File: src/rtl/if_id_hazard_ctrl.sv
// ID-stage hazard control for the IF/ID register: load-use, CBZ and flag stall
// detection, branch flush, and saturating stall/flush performance counters.
module if_id_hazard_ctrl #(
    parameter int CNT_W = 16
) (
    input  logic             clk,
    input  logic             reset,
    input  logic [31:0]      decInstruction,
    input  logic             exRegWrite,
    input  logic             exMemRead,
    input  logic             exSetFlags,
    input  logic [4:0]       exRd,
    input  logic             memMemRead,
    input  logic [4:0]       memRd,
    input  logic             brTaken,
    output logic             pcWrite,
    output logic             ifidWrite,
    output logic             ifidFlush,
    output logic             idexBubble,
    output logic [CNT_W-1:0] stallCycles,
    output logic [CNT_W-1:0] stallEvents,
    output logic [CNT_W-1:0] flushCount
);

    typedef enum logic [0:0] {
        RUN   = 1'b0,
        STALL = 1'b1
    } state_t;

    localparam logic [CNT_W-1:0] CNT_MAX = {CNT_W{1'b1}};
    localparam logic [CNT_W-1:0] CNT_ONE = {{(CNT_W-1){1'b0}}, 1'b1};

    state_t      state_r;
    state_t      state_next_s;

    logic [10:0] op_s;
    logic [4:0]  rn_s;
    logic [4:0]  rm_s;
    logic [4:0]  rt_s;
    logic        use_rn_s;
    logic        use_rm_s;
    logic        use_rt_s;
    logic        is_cbz_s;
    logic        is_bcond_s;
    logic        lu_s;
    logic        cbe_s;
    logic        cbm_s;
    logic        flg_s;
    logic        stall_s;
    logic        unused_imm_s;

    assign op_s         = decInstruction[31:21];
    assign rm_s         = decInstruction[20:16];
    assign rn_s         = decInstruction[9:5];
    assign rt_s         = decInstruction[4:0];
    assign unused_imm_s = ^decInstruction[15:10];

    // XZR (register 31) is hard-wired zero, so it never creates a dependency.
    function automatic logic reg_match(input logic [4:0] dst, input logic [4:0] src);
        return (dst == src) && (dst != 5'd31);
    endfunction

    function automatic logic [CNT_W-1:0] sat_inc(input logic [CNT_W-1:0] v);
        return (v == CNT_MAX) ? v : (v + CNT_ONE);
    endfunction

    // Decode which source operands the ID-stage instruction actually reads.
    always_comb begin
        use_rn_s   = 1'b0;
        use_rm_s   = 1'b0;
        use_rt_s   = 1'b0;
        is_cbz_s   = 1'b0;
        is_bcond_s = 1'b0;
        casez (op_s)
            11'b10101011000,
            11'b11101011000,
            11'b10001010000,
            11'b11001010000: begin
                use_rn_s = 1'b1;
                use_rm_s = 1'b1;
            end
            11'b11010011010,
            11'b1001000100?,
            11'b11111000010: begin
                use_rn_s = 1'b1;
            end
            11'b11111000000: begin
                use_rn_s = 1'b1;
                use_rt_s = 1'b1;
            end
            11'b10110100???: begin
                is_cbz_s = 1'b1;
                use_rt_s = 1'b1;
            end
            11'b01010100???: begin
                is_bcond_s = 1'b1;
            end
            default: begin
                use_rn_s = 1'b0;
            end
        endcase
    end

    // Hazard terms; CBZ resolves in ID, so it must also wait on ALU and MEM producers.
    always_comb begin
        lu_s    = exMemRead & ((use_rn_s & reg_match(exRd, rn_s)) |
                               (use_rm_s & reg_match(exRd, rm_s)) |
                               (use_rt_s & reg_match(exRd, rt_s)));
        cbe_s   = is_cbz_s & exRegWrite & reg_match(exRd, rt_s);
        cbm_s   = is_cbz_s & memMemRead & reg_match(memRd, rt_s);
        flg_s   = is_bcond_s & exSetFlags;
        stall_s = lu_s | cbe_s | cbm_s | flg_s;
    end

    // Pipeline enables; a branch seen during a stall has stale operands and is ignored.
    always_comb begin
        pcWrite    = 1'b0;
        ifidWrite  = 1'b0;
        ifidFlush  = 1'b0;
        idexBubble = 1'b1;
        if (!reset) begin
            pcWrite    = 1'b0;
            ifidWrite  = 1'b0;
            ifidFlush  = 1'b0;
            idexBubble = 1'b1;
        end else if (stall_s) begin
            pcWrite    = 1'b0;
            ifidWrite  = 1'b0;
            ifidFlush  = 1'b0;
            idexBubble = 1'b1;
        end else begin
            pcWrite    = 1'b1;
            ifidWrite  = 1'b1;
            ifidFlush  = brTaken;
            idexBubble = 1'b0;
        end
    end

    // Next-state logic: STALL tracks the combinational stall condition.
    always_comb begin
        state_next_s = state_r;
        case (state_r)
            RUN: begin
                if (stall_s) begin
                    state_next_s = STALL;
                end else begin
                    state_next_s = RUN;
                end
            end
            STALL: begin
                if (stall_s) begin
                    state_next_s = STALL;
                end else begin
                    state_next_s = RUN;
                end
            end
            default: begin
                state_next_s = RUN;
            end
        endcase
    end

    // State register.
    always_ff @(posedge clk or negedge reset) begin
        if (!reset) begin
            state_r <= RUN;
        end else begin
            state_r <= state_next_s;
        end
    end

    // Saturating performance counters.
    always_ff @(posedge clk or negedge reset) begin
        if (!reset) begin
            stallCycles <= {CNT_W{1'b0}};
            stallEvents <= {CNT_W{1'b0}};
            flushCount  <= {CNT_W{1'b0}};
        end else begin
            if (stall_s) begin
                stallCycles <= sat_inc(stallCycles);
            end else begin
                stallCycles <= stallCycles;
            end
            if (stall_s && (state_r == RUN)) begin
                stallEvents <= sat_inc(stallEvents);
            end else begin
                stallEvents <= stallEvents;
            end
            if (ifidFlush) begin
                flushCount <= sat_inc(flushCount);
            end else begin
                flushCount <= flushCount;
            end
        end
    end

endmodule

File: config.mk
export PLATFORM = ihp-sg13g2
export DESIGN_NAME = if_id_hazard_ctrl
export DESIGN_NICKNAME = d
export VERILOG_FILES = /design/src/rtl/if_id_hazard_ctrl.sv
export SDC_FILE = /design/constraint.sdc
export NUM_CORES = 1
export LEC_CHECK = 0
export BUFFER_PORTS_ARGS = -buffer_cell sg13g2_buf_2
export CAP_MARGIN = 40
export CORE_UTILIZATION = 52
export CTS_CLUSTER_SIZE = 6
export DETAILED_ROUTE_END_ITERATION = 10
export GPL_ROUTABILITY_DRIVEN = 0
export PLACE_DENSITY = 0.93
export REMOVE_ABC_BUFFERS = 1
export SYNTH_ARGS = -nofsm -noshare
export SYNTH_HDL_FRONTEND = slang
export SYNTH_SLANG_ARGS = --single-unit
File: constraint.sdc
create_clock -name clk -period 1.7 [get_ports clk]
set_input_delay 0.255 -clock clk [delete_from_list [all_inputs] [get_ports clk]]
set_output_delay 0.255 -clock clk [all_outputs]
set_load 0.005 [all_outputs]
File: ihp-sg13g2_excerpts/config.mk
# From ihp-sg13g2/config.mk (excerpt)
# A value set with ?= is a default, which the design's own settings replace.
export DONT_USE_CELLS += \
sg13g2_lgcp_1 \
sg13g2_sighold \
sg13g2_slgcp_1 \
sg13g2_dfrbp_2
export IO_PLACER_V ?= Metal2
export IO_PLACER_H ?= Metal3
export MIN_ROUTING_LAYER    ?= Metal2
export MAX_ROUTING_LAYER    ?= Metal5
File: ihp-sg13g2_excerpts/tech.lef
# From ihp-sg13g2/lef/sg13g2_tech.lef (excerpt)
LAYER Metal2
  TYPE ROUTING ;
  DIRECTION VERTICAL ;
  PITCH 0.48 ;
  WIDTH 0.20 ;
END Metal2
LAYER Metal3
  TYPE ROUTING ;
  DIRECTION HORIZONTAL ;
  PITCH 0.42 ;
  WIDTH 0.20 ;
END Metal3
LAYER Metal4
  TYPE ROUTING ;
  DIRECTION VERTICAL ;
  PITCH 0.48 ;
  WIDTH 0.20 ;
END Metal4
LAYER Metal5
  TYPE ROUTING ;
  DIRECTION HORIZONTAL ;
  PITCH 0.42 ;
  WIDTH 0.20 ;
END Metal5
# From ihp-sg13g2/lef/sg13g2_stdcell.lef (excerpt)
SITE CoreSite
  CLASS CORE ;
  SIZE 0.48 BY 3.78 ;
END CoreSite
File: ihp-sg13g2_excerpts/setRC.tcl
# From ihp-sg13g2/setRC.tcl (excerpt)
# kohm/um and pF/um, for estimates until the routed wires are extracted.
set_layer_rc -layer Metal2 -resistance 2.53519E-03 -capacitance 1.69121E-04
set_layer_rc -layer Metal3 -resistance 1.54329E-03 -capacitance 1.82832E-04
set_layer_rc -layer Metal4 -resistance 6.31424E-04 -capacitance 1.66454E-04
set_layer_rc -layer Metal5 -resistance 6.84051E-04 -capacitance 8.57431E-05
set_wire_rc -signal -resistance 2.07259E-03 -capacitance 1.73072E-04
set_wire_rc -clock -resistance 2.48603E-03 -capacitance 1.44812E-04
File: ihp-sg13g2_excerpts/cells.lib
/* Parts of the Liberty data used for synthesis and timing (excerpt, values as in the source). It
   holds, for a selection of cell families, the type with the most total area after synthesis of run
   1. Some cells of the worst setup path after synthesis of run 1 are included. Delay tables are
   given for some arcs of that path, cut to the rows and columns near its slews and loads. Further
   tables are examples, with their first few index points only. Everything else is left out. */
/* ihp-sg13g2/lib/sg13g2_stdcell_typ_1p20V_25C.lib */
library (sg13g2_stdcell_typ_1p20V_25C) {
  delay_model : table_lookup;
  capacitive_load_unit (1,pf);
  leakage_power_unit : "1pW";
  time_unit : "1ns";
  voltage_unit : "1V";
  input_threshold_pct_fall : 50;
  input_threshold_pct_rise : 50;
  nom_temperature : 25;
  nom_voltage : 1.2;
  output_threshold_pct_fall : 50;
  output_threshold_pct_rise : 50;
  slew_lower_threshold_pct_fall : 20;
  slew_lower_threshold_pct_rise : 20;
  slew_upper_threshold_pct_fall : 80;
  slew_upper_threshold_pct_rise : 80;
  operating_conditions (sg13g2_stdcell_typ_1p20V_25C) {
    process : 1;
    temperature : 25;
    voltage : 1.2;
  }
  power_lut_template (POWER_7x7ds1) {
    variable_1 : input_transition_time;
    variable_2 : total_output_net_capacitance;
  }
  lu_table_template (TIMING_DELAY_7x7ds1) {
    variable_1 : input_net_transition;
    variable_2 : total_output_net_capacitance;
  }
  power_lut_template (passive_POWER_7x1ds1) {
    variable_1 : input_transition_time;
  }
  cell (sg13g2_and2_2) {
    area : 10.8864;
    pin (X) {
      direction : "output";
      function : "(A*B)";
      timing () {
        related_pin : "A";
        timing_sense : positive_unate;
        timing_type : combinational;
        cell_fall (TIMING_DELAY_7x7ds1) {
          index_1 ("0.0186, 0.0966");
          index_2 ("0.001, 0.0468");
          values ( \
            "0.0697202, 0.133796", \
            "0.107872, 0.173003" \
          );
        }
      }
    }
    pin (A) {
      direction : "input";
      capacitance : 0.00253864;
      rise_capacitance : 0.00254264;
      fall_capacitance : 0.00253463;
    }
    pin (B) {
      direction : "input";
      capacitance : 0.00255322;
      rise_capacitance : 0.00261141;
      fall_capacitance : 0.00249503;
    }
  }
  cell (sg13g2_and4_1) {
    area : 14.5152;
    cell_leakage_power : 151.909;
    pin (X) {
      direction : "output";
      function : "(A*B*C*D)";
    }
    pin (A) {
      direction : "input";
      capacitance : 0.00236977;
      rise_capacitance : 0.0023564;
      fall_capacitance : 0.00238314;
    }
    pin (B) {
      direction : "input";
      capacitance : 0.00249579;
      rise_capacitance : 0.00253026;
      fall_capacitance : 0.00246131;
    }
    pin (C) {
      direction : "input";
      capacitance : 0.00249119;
      rise_capacitance : 0.00253497;
      fall_capacitance : 0.00244741;
    }
    pin (D) {
      direction : "input";
      capacitance : 0.00249915;
      rise_capacitance : 0.00255237;
      fall_capacitance : 0.00244592;
    }
  }
  cell (sg13g2_buf_8) {
    area : 23.5872;
    pin (X) {
      direction : "output";
      function : "A";
      timing () {
        related_pin : "A";
        timing_sense : positive_unate;
        timing_type : combinational;
        cell_fall (TIMING_DELAY_7x7ds1) {
          index_1 ("0.0186, 0.0966");
          index_2 ("0.001, 0.1872, 0.312");
          values ( \
            "0.0630408, 0.128584, 0.164302", \
            "0.100198, 0.166951, 0.202729" \
          );
        }
      }
    }
    pin (A) {
      direction : "input";
      capacitance : 0.00856578;
      rise_capacitance : 0.00870885;
      fall_capacitance : 0.00842272;
    }
  }
  cell (sg13g2_dfrbpq_1) {
    area : 48.9888;
    cell_leakage_power : 510.516;
    pin (Q) {
      direction : "output";
      function : "IQ";
    }
    pin (CLK) {
      direction : "input";
      capacitance : 0.00276968;
      rise_capacitance : 0.00296935;
      fall_capacitance : 0.00253673;
      internal_power () {
        rise_power (passive_POWER_7x1ds1) {
          index_1 ("0.0186, 0.0966");
          values ( \
            "0.0110468, 0.0106605" \
          );
        }
      }
    }
    pin (D) {
      direction : "input";
      capacitance : 0.00141962;
      rise_capacitance : 0.00140953;
      fall_capacitance : 0.00142972;
    }
    pin (RESET_B) {
      direction : "input";
      capacitance : 0.00508666;
      rise_capacitance : 0.00509659;
      fall_capacitance : 0.00507838;
    }
    ff (IQ,IQN) {
      clear : "RESET_B'";
      clocked_on : "CLK";
      next_state : "D";
    }
  }
  cell (sg13g2_nand3_1) {
    area : 9.072;
    cell_leakage_power : 87.1848;
    pin (Y) {
      direction : "output";
      function : "!(A*B*C)";
    }
    pin (A) {
      direction : "input";
      capacitance : 0.00287977;
      rise_capacitance : 0.00291574;
      fall_capacitance : 0.0028438;
    }
    pin (B) {
      direction : "input";
      capacitance : 0.00300949;
      rise_capacitance : 0.00311491;
      fall_capacitance : 0.00290407;
    }
    pin (C) {
      direction : "input";
      capacitance : 0.00297917;
      rise_capacitance : 0.00310025;
      fall_capacitance : 0.00285809;
    }
  }
  cell (sg13g2_nand4_1) {
    area : 10.8864;
    pin (Y) {
      direction : "output";
      function : "!(A*B*C*D)";
      timing () {
        related_pin : "D";
        timing_sense : negative_unate;
        timing_type : combinational;
        cell_fall (TIMING_DELAY_7x7ds1) {
          index_1 ("0.0186, 0.0966, 0.174");
          index_2 ("0.001, 0.0234");
          values ( \
            "0.0829563, 0.26089", \
            "0.108794, 0.289985", \
            "0.1265, 0.313436" \
          );
        }
      }
    }
    pin (A) {
      direction : "input";
      capacitance : 0.00287103;
      rise_capacitance : 0.00290247;
      fall_capacitance : 0.00283958;
    }
    pin (B) {
      direction : "input";
      capacitance : 0.00301034;
      rise_capacitance : 0.00310698;
      fall_capacitance : 0.00291369;
    }
    pin (C) {
      direction : "input";
      capacitance : 0.00302907;
      rise_capacitance : 0.00313842;
      fall_capacitance : 0.00291972;
    }
    pin (D) {
      direction : "input";
      capacitance : 0.00299934;
      rise_capacitance : 0.00312127;
      fall_capacitance : 0.00287742;
    }
  }
  cell (sg13g2_nor4_2) {
    area : 21.7728;
    cell_leakage_power : 199.535;
    pin (Y) {
      direction : "output";
      function : "!(A+B+C+D)";
      timing () {
        related_pin : "A";
        timing_sense : negative_unate;
        timing_type : combinational;
        cell_rise (TIMING_DELAY_7x7ds1) {
          index_1 ("0.0186, 0.0966");
          index_2 ("0.001, 0.0468, 0.078");
          values ( \
            "0.111204, 0.386114, 0.570494", \
            "0.13666, 0.41212, 0.597162" \
          );
        }
      }
    }
    pin (A) {
      direction : "input";
      capacitance : 0.00575888;
      rise_capacitance : 0.00569235;
      fall_capacitance : 0.0058254;
    }
    pin (B) {
      direction : "input";
      capacitance : 0.00571716;
      rise_capacitance : 0.00569981;
      fall_capacitance : 0.0057345;
    }
    pin (C) {
      direction : "input";
      capacitance : 0.00567206;
      rise_capacitance : 0.00570015;
      fall_capacitance : 0.00564397;
    }
    pin (D) {
      direction : "input";
      capacitance : 0.00553397;
      rise_capacitance : 0.00571868;
      fall_capacitance : 0.00534926;
    }
  }
  cell (sg13g2_o21ai_1) {
    area : 9.072;
    pin (Y) {
      direction : "output";
      function : "!((A1+A2)*B1)";
      timing () {
        related_pin : "A1";
        timing_sense : negative_unate;
        timing_type : combinational;
        cell_rise (TIMING_DELAY_7x7ds1) {
          index_1 ("0.0186, 0.0966");
          index_2 ("0.001, 0.0234, 0.039");
          values ( \
            "0.0668415, 0.223627, 0.330984", \
            "0.0953483, 0.256032, 0.363672" \
          );
        }
      }
    }
    pin (A1) {
      direction : "input";
      capacitance : 0.00337155;
      rise_capacitance : 0.00346418;
      fall_capacitance : 0.00327892;
    }
    pin (A2) {
      direction : "input";
      capacitance : 0.0033406;
      rise_capacitance : 0.00352754;
      fall_capacitance : 0.00315366;
    }
    pin (B1) {
      direction : "input";
      capacitance : 0.00320963;
      rise_capacitance : 0.00329962;
      fall_capacitance : 0.00311964;
    }
  }
  cell (sg13g2_xor2_1) {
    area : 14.5152;
    cell_leakage_power : 184.817;
    pin (X) {
      direction : "output";
      function : "(A^B)";
      internal_power () {
        related_pin : "B";
        rise_power (POWER_7x7ds1) {
          index_1 ("0.0186, 0.0966, 0.174");
          index_2 ("0.001, 0.0234, 0.039");
          values ( \
            "0.00742155, 0.00698425, 0.00675817", \
            "0.00669373, 0.00663575, 0.00648968", \
            "0.00653117, 0.00655329, 0.00644609" \
          );
        }
      }
    }
    pin (A) {
      direction : "input";
      capacitance : 0.00574527;
      rise_capacitance : 0.00581365;
      fall_capacitance : 0.00567688;
    }
    pin (B) {
      direction : "input";
      capacitance : 0.00513561;
      rise_capacitance : 0.00521677;
      fall_capacitance : 0.00505445;
    }
  }
}
# Word level (Yosys, flattened, before mapping)
# Cells that the tools add are included.
dict set report op_classes {
  eq_ne 19
  reduce_logical 11
  add_sub_neg 3
  bitwise_logic 18
  mux 11
}
# operator n
set ops {}
lappend ops {{11-bit equality test, second input constant} 7}
lappend ops {{16-bit by 1-bit adder with 16-bit output, second input constant} 3}
lappend ops {{16-bit equality test, second input constant} 3}
lappend ops {{5-bit equality test} 4}
lappend ops {{1-bit two-way mux} 11}
lappend ops {{10-bit equality test, second input constant} 1}
lappend ops {{5-bit inequality test, second input constant} 2}
lappend ops {{1-bit AND} 9}
lappend ops {{8-bit by 7-bit equality test with 1-bit output, second input constant} 1}
lappend ops {{8-bit equality test, second input constant} 1}
lappend ops {{8-bit OR reduction} 1}
lappend ops {{2-bit AND reduction} 3}
lappend ops {{1-bit logical AND} 5}
lappend ops {{1-bit OR} 5}
lappend ops {{1-bit NOT} 4}
lappend ops {{4-bit OR reduction} 1}
lappend ops {{2-bit OR reduction} 1}
dict set report word_totals {
  regBits 49
  output_inout_bits 52
  input_bits 49
}

# Logic depth before layout (Yosys ltp)
# Gate-level depths: netlist of run 1.
dict set report logic_depth {
  ltp_word 13
  depth_mapped 10
}

# Least setup slack after synthesis of run 1
# OpenSTA, ideal clock, no wires.
dict set report synth_timing {
  kind {input port to flip-flop}
  from {input port exRd[0]}
  to {register stallCycles[13]}
  n_path_buf 1
  path_slack_ns 0.301
  arrival_ns 1.277
  t_required_ns 1.578
  path_stages 9
  cell_sequence {xor2_1 nor4_2 nand4_1 o21ai_1 nor2b_1 and2_2 buf_8 nor4_2 mux2_1}
}
dict set report synth_between {
  elab_chain_cells 10
}
# item line
set synth_rtl {}
lappend synth_rtl {{start: declaration} 12} ;# input logic [4:0] exRd,
lappend synth_rtl {{5-bit equality test / 5-bit inequality test (equally long branches)} 60} ;# return (dst == src) && (dst != 5'd31);
lappend synth_rtl {{1-bit logical AND} 60}
lappend synth_rtl {{1-bit AND (on tied branches)} {106, 107}}
lappend synth_rtl {{1-bit OR} 106} ;# lu_s = exMemRead & ((use_rn_s & reg_match(exRd, rn_s)) |
lappend synth_rtl {{1-bit OR} 107} ;# (use_rm_s & reg_match(exRd, rm_s)) |
lappend synth_rtl {{1-bit AND} 106}
lappend synth_rtl {{1-bit OR (*) (3 in series)} 112} ;# stall_s = lu_s | cbe_s | cbm_s | flg_s;
lappend synth_rtl {{2-bit AND reduction (no line) (*)} --}
lappend synth_rtl {{end signal: assignment} 175} ;# stallCycles <= {CNT_W{1'b0}};
lappend synth_rtl {{end signal: assignment} 180} ;# stallCycles <= sat_inc(stallCycles);
lappend synth_rtl {{end signal: assignment} 182} ;# stallCycles <= stallCycles;
lappend synth_rtl {{end: declaration} 20} ;# output logic [CNT_W-1:0] stallCycles,
# Every way passes the cells marked *; elsewhere a longest branch is shown, timed or not.
# A chain may end at the register's enable or synchronous reset.

# Final worst setup path of run 1
dict set report layout_timing {
  from {input port exRd[1]}
  to {output port pcWrite}
}
dict set report layout_between {
  elab_chain_cells 11
}
# item line
set layout_rtl {}
lappend layout_rtl {{5-bit equality test / 5-bit inequality test (equally long branches)} 60}
lappend layout_rtl {{1-bit logical AND} 60}
lappend layout_rtl {{1-bit AND (on tied branches)} {106, 107}}
lappend layout_rtl {{1-bit OR} 106}
lappend layout_rtl {{1-bit OR} 107}
lappend layout_rtl {{1-bit AND} 106}
lappend layout_rtl {{1-bit OR (*) (3 in series)} 112}
lappend layout_rtl {{1-bit two-way mux (*)} 126} ;# end else if (stall_s) begin
lappend layout_rtl {{1-bit two-way mux (*)} 121} ;# if (!reset) begin
lappend layout_rtl {{end: declaration} 16} ;# output logic pcWrite,
# Marks and branches as above.

# Use of the excerpt's cells after synthesis of run 1
# lib_cell n area_um2
set synth_cells_by_type {}
lappend synth_cells_by_type {dfrbpq_1 49 2400.5}
lappend synth_cells_by_type {xor2_1 31 450.0}
lappend synth_cells_by_type {nand3_1 19 172.4}
lappend synth_cells_by_type {nand4_1 15 163.3}
lappend synth_cells_by_type {nor4_2 6 130.6}
lappend synth_cells_by_type {and4_1 8 116.1}
lappend synth_cells_by_type {buf_8 2 47.2}
lappend synth_cells_by_type {o21ai_1 5 45.4}
lappend synth_cells_by_type {and2_2 1 10.9}
lappend synth_cells_by_type {{other types (25)} 144 1466.0}
lappend synth_cells_by_type {{all cells} 280 5002.2}

# Slew, load and delay along the worst setup path after synthesis of run 1
# OpenSTA, ideal clock, no wires.
dict set report synth_path_start {
  kind {input port to flip-flop}
  input_arrival_ns 0.2550
}
# lib_cell pins edges input_transition_ns output_load_pF arc_delay_ns out_arrival_ns
set synth_arcs {}
lappend synth_arcs {xor2_1 A->X fall->fall 0.0000 0.0058 0.0940 0.3490}
lappend synth_arcs {nor4_2 A->Y fall->rise 0.0523 0.0031 0.1350 0.4839}
lappend synth_arcs {nand4_1 D->Y rise->fall 0.0916 0.0033 0.1256 0.6095}
lappend synth_arcs {o21ai_1 A1->Y fall->rise 0.0804 0.0030 0.1037 0.7132}
lappend synth_arcs {nor2b_1 A->Y rise->fall 0.0731 0.0054 0.0502 0.7634}
lappend synth_arcs {and2_2 A->X fall->fall 0.0344 0.0219 0.1068 0.8702}
lappend synth_arcs {buf_8 A->X fall->fall 0.0492 0.0356 0.0898 0.9600}
lappend synth_arcs {nor4_2 A->Y fall->rise 0.0298 0.0051 0.1394 1.0995}
lappend synth_arcs {mux2_1 S->X rise->fall 0.1135 0.0014 0.1779 1.2774}
dict set report synth_capture {
  arrival_ns 1.2774
  t_required_ns 1.5782
  path_slack_ns 0.3008
}

==> impl_metrics.tcl, run 1 <==
set metrics [dict create \
    drv_fanout 0 \
    initial_antenna_violation_count 0 \
    crit_slowest_cell "nand4_1" \
    fp.dieArea_um2 17700 \
    path_clk_slew_ns 0.04 \
    insertedDiodeCount 0 \
    cts_made_buffers 9 \
    fin_setup_tns_ns 0 \
    synth.cell_area_um2 5000 \
    synthDistinctLibCells 34 \
    synth_comb_area_leader "simple AND/OR/NAND/NOR gates" \
    critical-path-max-stage-delay_ns 0.20 \
    syn_to_final_growth_pct 21.3 \
    via_per_inst 5.93 \
    final_report_setup_violation_count 0 \
    clkSinkCount 49 \
    gr-usage-all-layers 0.0779 \
    synth.top_cells.by_area "dfrbpq_1 (48%), xor2_1 (9.0%), xnor2_1 (7.3%)" \
    clock_latency_ns 0.23 \
    cts_htree_levels 3 \
    final_antenna_net_count 0 \
    post-dp-hpwl_um 8190 \
    run_status "finished, final reports clean" \
    avgRoutedWirePerCell_um 24.8 \
    synth.yosys.seq_area_share 0.480 \
    synth_top_area_cell "dfrbpq_1" \
    clock-root-buffer "buf_4" \
    core_region_area_um2 9210 \
    worstPathRequired_ns 1.44 \
    finalWorstPathRequiredPeriod_ns 1.61 \
    gr_ovfl_total 0 \
    routedLengthmetal2_um 5060 \
    synthMuxAreaShare 0.0218 \
    start_util 0.543 \
    detail_route.iter0.violations 115 \
    cap_viol_max_count 0 \
    cts_hold_buf 0 \
    crit_fanout 8 \
    finalClockSkew_ns 0.00659 \
    worst_ep_arrival_time_ns 1.36 \
    floorplan.io_pins 101 \
    place_ws_ns 0.0466 \
    final_max_slew_viol_count 0 \
    maximum_operating_frequency_mhz 620 \
    worst_setup_path_end_kind "output pin" \
    timing.final.ws_setup_ns 0.0864 \
    floorplan.die.height_um 133 \
    grt_pass1_vias 2446 \
    cts_buffer_depth 2 \
    row_count 25 \
    power_density_nw_per_um2 407 \
    worst_ir_drop_vdd_mv 2.08 \
    synth_compound_gate_area_share 0.0319 \
    setup.worst_path.start_class "input pin" \
    metal4WireLength_um 210 \
    synthesis.yosys.warnings 1 \
    path_cells "buf_2 > and2_1 > nand4_1 > nand4_1 > nor2_1 > a21oi_1 > and2_2 > buf_8 > nand2_1 > inv_1 > buf_2" \
    transition_at_the_pin_with_the_smallest_max_transition_slack_ns 0.230 \
    p_leak_nw 229 \
    die_width_um 133 \
    drive_above_1_share 0.298 \
    post_route_fraction_of_the_period_consumed_by_the_critical_path 0.949 \
    postSynthRegisterBits 49 \
    num_tap_cells 0 \
    drt-total-wl_um 9910 \
    largest_net_degree_at_the_start_of_global_routing 9 \
    synth_cells 280 \
    number_of_gates_given_a_new_drive_strength_after_cts 0 \
    share_of_synthesized_cell_area_in_and_or_nand_and_nor_gates 0.266 \
    drcViolationCount 0 \
    grt_first_pass_wirelength_um 15500 \
    synth_top_area_share 0.480 \
    synth-xor-area-share 0.162 \
    maxSlewHeadroom 0.908 \
    drt-pass1-iter-count 4 \
    hold_class "input pin to asynchronous set/reset pin" \
    cts_tree "done" \
    route.vias.total 2367 \
    layout.filler_cells 456 \
    placement.io_buffers 94 \
    post_cts.repair.setup_buffers 0 \
    net_count_of_the_finished_layout 443 \
    setup.worst_path.class "input pin to output pin" \
    design_power_total_mw 2.47 \
    metal3_wirelength_um 4650 \
    synthesis.area_per_instance_um2 17.9 \
    hold_viol_final 0 \
    rsz_0062_raised_after_global_routing "false" \
]
==> flip-flops by register name, summed over array words and instances, names as in the netlist <==
signal / count
flushCount: 16
stallCycles: 16
stallEvents: 16
state_r: 1
==> cells in the final DEF, fill, tap and decap left out, types with 5 or more instances in the layout <==
| cell type | instances |
|---|---|
| xnor2_1 | 25 |
| nand2_1 | 15 |
| buf_1 | 12 |
| mux2_1 | 6 |
| buf_4 | 9 |
| dfrbpq_1 | 49 |
| a21oi_1 | 6 |
| nand4_1 | 15 |
| nand2b_1 | 10 |
| nor4_2 | 6 |
| nand3_1 | 19 |
| buf_2 | 97 |
| and2_1 | 10 |
| nor3_1 | 12 |
| inv_1 | 22 |
| o21ai_1 | 5 |
| nor4_1 | 6 |
| and4_1 | 8 |
| nor2_1 | 11 |
| xor2_1 | 31 |
==> synthesized netlist by cell type, drive strengths merged <==
cell	n
nand3b	1
a22oi	2
nor2	13
nor4	12
o21ai	5
a21oi	6
nand3	19
and2	11
and3	3
a21o	3
or2	2
nor2b	4
xnor2	25
mux2	6
nand4	15
or3	2
nand2	16
buf	7
xor2	31
and4	8
nand2b	10
or4	1
inv	16
nor3	13
dfrbpq	49
==> worst paths after layout <==
path	startpoint	end	slack, ns	depth (start not counted)
worst max-delay path	exRd[1]	pcWrite	0.09	11
max in group asynchronous	reset	flushCount[1]$_DFFE_PN0P_	0.66	4
worst max register to register	flushCount[0]$_DFFE_PN0P_	flushCount[8]$_DFFE_PN0P_	0.21	9
worst min register to register	stallEvents[7]$_DFFE_PN0P_	stallEvents[7]$_DFFE_PN0P_	0.29	1
worst min-delay path	reset	stallEvents[4]$_DFFE_PN0P_	0.26	1
min in group clk	stallEvents[7]$_DFFE_PN0P_	stallEvents[7]$_DFFE_PN0P_	0.29	1
==> through the flow <==
stage	util	std cells	instance area (um^2)	hold slack [ns]
after global routing	0.659	399	6070	0.250
after detailed placement	0.640	383	5900	0.281
after global placement	0.640	383	5900	0.277
after floorplan	-	273	4910	0.272
after CTS	0.659	399	6070	0.261
final	0.659	399	6070	0.263
==> report_power, final <==
group | internal, mW | switching [mW]
sequential | 1.67 | 0.0632
combinational | 0.146 | 0.128
clock | 0.207 | 0.252
==> per-layer routing <==
| layer | GRT usage | share of wire | up-vias |
|---|---|---|---|
| Metal1 | - | - | 1241 |
| Metal2 | 0.192 | 0.51 | 1072 |
| Metal3 | 0.126 | 0.47 | 54 |
| Metal4 | 0.00133 | 0.021 | 0 |
| Metal5 | 0 | 0 | - |
==> cell type report <==
cell class              instances  area, um^2  area share
repair buffers                110         991       0.163
flip-flops and latches         49        2400       0.396
clock inverters                 7        38.1     0.00628
multi-input cells             208        2410       0.398
clock buffers                   9         131      0.0215
inverters                      16        92.5      0.0153
==> logic make-up after synthesis <==
group | Yosys count
flip-flops | 49
AO/OA/AOI/OAI | 16
XOR/XNOR | 56
AND/OR/NAND/NOR | 130
buffers and inverters | 23
multiplexers | 6
==> critical path, delay by kind of cell <==
family                 cells  cell delay (ns)
AO/OA/AOI/OAI              1             0.10
buffers and inverters      4             0.34
AND/OR/NAND/NOR            6             0.67
Note: power is estimated with default switching activity, not from simulation.
==> run 2, diff against run 1 <==
Settings changed: CORE_MARGIN from default to 22.
Clock period 1.7 ns to 1.65 ns, I/O delays scaled along.
==> run 2 against run 1 <==
- non-clock buffer count up 3
- register-to-register slack got worse by 0.06 ns
- sequential power grew 3%
- routed wire length up 5.4%
- clock skew is essentially flat
- final area is 1.6% higher
- cell count up 0.75%
- first-iteration DRC count decreased by 3.5%
- critical path depth up 1
- worst setup slack worse by 0.037 ns
- via count down 0.89%
- critical endpoint is now ifidFlush
- largest power group unchanged
- highest routed layer is now Metal5
==> impl_metrics.tcl, run 2 (same netlist as run 1, synthesis figures left out) <==
set metrics [dict create \
    worstPathRequired_ns 1.40 \
    cts_tree "done" \
    floorplan.io_pins 101 \
    path_cells "buf_2 > and2_1 > nand4_1 > buf_2 > nand4_1 > o21ai_1 > nor2b_1 > and2_2 > inv_4 > buf_8 > nor2_2 > buf_2" \
    detail_route.iter0.violations 111 \
    maxSlewHeadroom 0.912 \
    globalRoutemetal4Util 0 \
    transition_at_the_pin_with_the_smallest_max_transition_slack_ns 0.221 \
    largest_net_degree_at_the_start_of_global_routing 9 \
    p_leak_nw 230 \
    row_count 25 \
    crit_slowest_cell "and2_2" \
    power_density_nw_per_um2 412 \
    final_max_slew_viol_count 0 \
    cts_buffer_depth 2 \
    finalWorstPathRequiredPeriod_ns 1.60 \
    hold_class "input pin to asynchronous set/reset pin" \
    post-dp-hpwl_um 8590 \
    num_tap_cells 0 \
    cts_made_buffers 9 \
    core_region_area_um2 9250 \
    run_status "finished, final reports clean" \
    net_count_of_the_finished_layout 446 \
    worst_setup_path_end_kind "output pin" \
    critical-path-max-stage-delay_ns 0.18 \
    placement.io_buffers 94 \
    reg_top3 "flushCount x16, stallCycles x16, stallEvents x16" \
    gr-usage-all-layers 0.0705 \
    globalRoutemetal2Util 0.187 \
    drcViolationCount 0 \
    globalRoute.busiestLayer "Metal2" \
    worst_ir_drop_vdd_mv 3.31 \
    globalRoutemetal3Util 0.105 \
    cap_viol_max_count 0 \
    finalClockSkew_ns 0.00620 \
    grt_pass1_vias 2407 \
    drt-total-wl_um 10400 \
    final_antenna_net_count 0 \
    avgRoutedWirePerCell_um 26.0 \
    fp.dieArea_um2 20200 \
    holdWs_ns 0.224 \
    path_clk_slew_ns 0.05 \
    initial_antenna_violation_count 0 \
    via_per_inst 5.84 \
    maximum_operating_frequency_mhz 625 \
    gr_ovfl_total 0 \
    timing.final.ws_setup_ns 0.0492 \
    floorplan.die.height_um 142 \
    insertedDiodeCount 0 \
    place_ws_ns -0.0135 \
    layout.filler_cells 451 \
    crit_family "simple AND/OR/NAND/NOR gates" \
    syn_to_final_growth_pct 23.2 \
    crit_fanout 8 \
    drv_fanout 0 \
    cts_htree_levels 3 \
    final_report_setup_violation_count 0 \
    grt_first_pass_wirelength_um 15600 \
    cp.buffers_inverters 5 \
    drive_above_1_share 0.316 \
    post_route_fraction_of_the_period_consumed_by_the_critical_path 0.970 \
    area.sequential_um2 2400 \
    clock_latency_ns 0.23 \
    route.vias.total 2346 \
    layout_common_cells "buf_2 (96), dfrbpq_1 (49), xor2_1 (31)" \
    clock-root-buffer "buf_4" \
    critical_path.most_common_cell "buf_2" \
    hold_viol_final 0 \
    layout.cells.most_common "buf_2" \
    drt-pass1-iter-count 4 \
    die_width_um 142 \
    clkSinkCount 49 \
    setup.worst_path.class "input pin to output pin" \
    worst_ep_arrival_time_ns 1.35 \
    setup.worst_path.start_class "input pin" \
    multi_input_area_um2 2460 \
    start_util 0.541 \
]
run 2: cell count changes in the layout (fill, tap and decap cells not counted), moves of 2 or more:
cell and change:
nor4_1 -2, nor4_2 +2, buf_8 +2, buf_1 +2
run 2: final cells by class:
cell class,instances,area share
Multi-Input combinational cell,208,0.399
Timing Repair Buffer,113,0.169
Clock buffer,9,0.0212
Clock inverter,7,0.00618
Inverter,16,0.0150
Sequential cell,49,0.389
run 2: path summary, 6_finish.rpt:
path                                       startpoint                          to  slack, ns  depth (start not counted)
min in group clk           stallEvents[5]$_DFFE_PN0P_  stallEvents[5]$_DFFE_PN0P_       0.29                          1
max in group asynchronous                       reset   flushCount[4]$_DFFE_PN0P_       0.72                          4
setup / recovery                              exRd[1]                   ifidFlush       0.05                         12
hold / removal                                  reset  stallEvents[4]$_DFFE_PN0P_       0.22                          1
setup reg to reg            flushCount[0]$_DFFE_PN0P_  flushCount[12]$_DFFE_PN0P_       0.15                          9
hold reg to reg            stallEvents[5]$_DFFE_PN0P_  stallEvents[5]$_DFFE_PN0P_       0.29                          1
run 2: through the flow:
| stage | area (um^2) | TNS, ns | util | power, mW | instances |
|---|---|---|---|---|---|
| finish | 6160 | 0 | 0.666 | 2.54 | 402 |
| global route | 6160 | -0.102 | 0.666 | 2.64 | 402 |
| CTS | 6090 | 0 | 0.658 | 2.56 | 400 |
| detailed placement | 5920 | -0.0194 | 0.639 | 2.09 | 383 |
| global placement | 5920 | 0 | 0.639 | 2.07 | 383 |
| floorplan | 4910 | 0 | - | 1.91 | 273 |
run 2: what timing repair did:
action	4_1_cts	5_1_grt
resized for setup	0	8
cloned	0	0
endpoints found under the setup margin	1	8
hold buffers	0	0
pin swaps	1	6
setup buffers	1	2
run 2: layer usage:
| layer | up-vias | wire, um |
|---|---|---|
| Metal3 | 43 | 4440 |
| Metal1 | 1242 | - |
| Metal5 | - | 9 |
| Metal2 | 1059 | 5790 |
| Metal4 | 2 | 209 |
run 2: power breakdown:
part | switching (mW) | internal, mW | total [mW]
Clock | 0.261 | 0.214 | 0.474
Combinational | 0.133 | 0.151 | 0.284
Sequential | 0.0634 | 1.72 | 1.78
Total | 0.457 | 2.08 | 2.54
==> run 3, diff against run 2 <==
Settings changed: ABC_AREA from default to 1, CORE_UTILIZATION 52 to 54, PLACE_DENSITY 0.93 to 0.84.
==> run 3 against run 2 <==
- the flow now finishes with violations (negative setup slack)
- synthesized area grew 16%
- power shrank 2.3%
- register-to-register slack lost 0.20 ns
- sequential share of layout area shrank 6.1 points
- clock-buffer cell count is the same
- clock skew shrank 0.00057 ns
- critical endpoint is now flushCount[11]$_DFFE_PN0P_
- largest power group unchanged
==> impl_metrics.tcl, run 3 <==
set metrics [dict create \
    power_density_nw_per_um2 339 \
    row_count 27 \
    fp.dieArea_um2 21800 \
    synthesis.yosys.warnings 1 \
    synth_comb_area_leader "simple AND/OR/NAND/NOR gates" \
    setup.worst_path.class "register to register" \
    rsz_0062_raised_after_global_routing "true" \
    multi_input_area_um2 3120 \
    die_width_um 148 \
    synth_cells 402 \
    placement.io_buffers 94 \
    synthDistinctLibCells 29 \
    worstPathRequired_ns 1.77 \
    timing.final.ws_setup_ns -0.0508 \
    maximum_operating_frequency_mhz 588 \
    layout_common_cells "buf_2 (103), nand2_1 (65), nand3_1 (56), nand2_2 (56), buf_1 (52)" \
    core_region_area_um2 10500 \
    most_frequently_used_cell_type_in_the_post_synthesis_netlist "nand2_1" \
    post_synth_most_frequent_cells "nand2_1 (71), nand3_1 (56), nand2_2 (50)" \
    largest_net_degree_at_the_start_of_global_routing 9 \
    synth_top_area_cell "dfrbpq_1" \
    synthesis.area_per_instance_um2 14.4 \
    cts_tree "done" \
    drive_above_1_share 0.349 \
    finalWorstPathRequiredPeriod_ns 1.70 \
    setup.worst_path.start_class "register" \
    crit_fanout 4 \
    run_status "finished, violations left" \
    finalClockSkew_ns 0.00563 \
    initial_antenna_violation_count 0 \
    gr-usage-all-layers 0.0758 \
    final_antenna_net_count 0 \
    syn_to_final_growth_pct 26.4 \
    postSynthRegisterBits 49 \
    path_clk_slew_ns 0.05 \
    clkSinkCount 49 \
    area.sequential_um2 2410 \
    synth.cell_area_um2 5800 \
    floorplan.die.height_um 148 \
    num_tap_cells 0 \
    net_count_of_the_finished_layout 612 \
    violations "negative setup slack" \
    synth_top_area_share 0.414 \
    via_per_inst 5.40 \
    post_dp_cell_area_um2 6850 \
    synthMuxAreaShare 0 \
    cts_htree_levels 3 \
    hold_viol_final 0 \
    drcViolationCount 0 \
    transition_at_the_pin_with_the_smallest_max_transition_slack_ns 0.248 \
    drt-total-wl_um 12600 \
    p_leak_nw 245 \
    avgRoutedWirePerCell_um 22.2 \
    worst_setup_path_end_kind "register" \
    clock-root-buffer "buf_4" \
    worst_ep_arrival_time_ns 1.82 \
    final_report_setup_violation_count 1 \
    cts_made_buffers 9 \
    maxSlewHeadroom 0.901 \
    reg_top3 "flushCount x16, stallCycles x16, stallEvents x16" \
    synth.top_cells.by_area "dfrbpq_1 (41%), nand2_2 (9.4%), nand2_1 (8.9%)" \
    synth-xor-area-share 0.120 \
    cts_buffer_depth 2 \
    route.vias.total 3066 \
    layout.cells.most_common "buf_2" \
    layout.filler_cells 517 \
    drv_fanout 0 \
    place_ws_ns -0.0443 \
    grt_first_pass_wirelength_um 18800 \
    cts_hold_buf 0 \
    cap_viol_max_count 0 \
    synth_compound_gate_area_share 0.0310 \
    insertedDiodeCount 0 \
    post-dp-hpwl_um 9960 \
    drt-pass1-iter-count 4 \
    layout.cell_area.non_filler_um2 7330 \
    floorplan.io_pins 101 \
    grt_pass1_vias 2948 \
    post_route_fraction_of_the_period_consumed_by_the_critical_path 1.03 \
    start_util 0.550 \
    share_of_synthesized_cell_area_in_and_or_nand_and_nor_gates 0.379 \
    synth.yosys.seq_area_share 0.414 \
    hold_class "input pin to asynchronous set/reset pin" \
    worst_ir_drop_vdd_mv 4.35 \
    dominantRegCellSynth "dfrbpq_1" \
    detail_route.iter0.violations 229 \
    gr_ovfl_total 0 \
    clock_latency_ns 0.23 \
    final_max_slew_viol_count 0 \
]
run 3: cell count changes after synthesis, sizes merged, moves of 7 or more:
cell	before	now
nand2b	10	2
nor4	12	3
nor2	13	28
xor2	31	21
nand3	19	56
nor2b	4	17
and2	11	1
inv	16	32
and4	8	1
nand4	15	4
nand2	16	121
run 3: routing by layer:
metal,routed length [um],GRT usage,part of all wire
Metal2,7490,0.217,0.60
Metal3,4610,0.0993,0.37
Metal4,483,0.00278,0.038
Metal5,0,0,0
run 3: cell type report:
cell class	instances	area share
Multi-Input combinational cell	309	0.425
Sequential cell	49	0.329
Timing Repair Buffer	162	0.199
Inverter	32	0.0238
Clock buffer	9	0.0178
Clock inverter	7	0.00520
run 3: cell families (layout without fill, tap and decap cells):
family | count (synthesis) | after routing
and+or+nand+nor | 243 | 243
DFF | 49 | 49
xor gates and xnor gates | 48 | 48
buffers and inverters | 44 | 210
AOI/OAI and AO/OA | 18 | 18
run 3: metrics by stage:
| step | std cells | hold slack [ns] | utilization | power [mW] | TNS [ns] |
|---|---|---|---|---|---|
| global placement | 527 | 0.287 | 0.650 | 1.97 | 0 |
| floorplan | 390 | 0.284 | - | 1.84 | -12.30 |
| detailed placement | 527 | 0.289 | 0.650 | 1.99 | -0.312 |
| CTS | 544 | 0.254 | 0.669 | 2.47 | 0 |
| global route | 568 | 0.241 | 0.696 | 2.57 | -2.77 |
| finish | 568 | 0.258 | 0.696 | 2.48 | -0.0508 |
run 3: what timing repair did:
action,4_1_cts,5_1_grt
setup endpoints to repair,19,47
pin swaps,1,15
resized for setup,7,25
setup buffers,1,26
run 3: worst max-delay path: stages (launching register included):
cell and delay (ns):
dfrbpq_1 0.21, inv_1 0.07, nor3_2 0.11, nand4_1 0.16
nor3_2 0.16, buf_1 0.12, buf_1 0.07, buf_1 0.06
buf_1 0.07, buf_1 0.07, buf_1 0.11, nand3_1 0.11
xnor2_1 0.10, nand3_1 0.11, nand2_2 0.05
run 3: final timing paths:
check	cells after the start	startpoint	to	slack (ns)
worst max-delay path	14	flushCount[3]$_DFFE_PN0P_	flushCount[11]$_DFFE_PN0P_	-0.05
min in group clk	2	flushCount[8]$_DFFE_PN0P_	flushCount[8]$_DFFE_PN0P_	0.30
max in group asynchronous	4	reset	stallCycles[15]$_DFFE_PN0P_	0.63
worst min register to register	2	flushCount[8]$_DFFE_PN0P_	flushCount[8]$_DFFE_PN0P_	0.30
worst max register to register	14	flushCount[3]$_DFFE_PN0P_	flushCount[11]$_DFFE_PN0P_	-0.05
worst min-delay path	1	reset	stallCycles[2]$_DFFE_PN0P_	0.26
run 3: where the power goes:
part / switching (mW) / internal (mW)
clock: 0.273 / 0.214
combinational: 0.146 / 0.146
sequential: 0.0377 / 1.67
total: 0.457 / 2.03
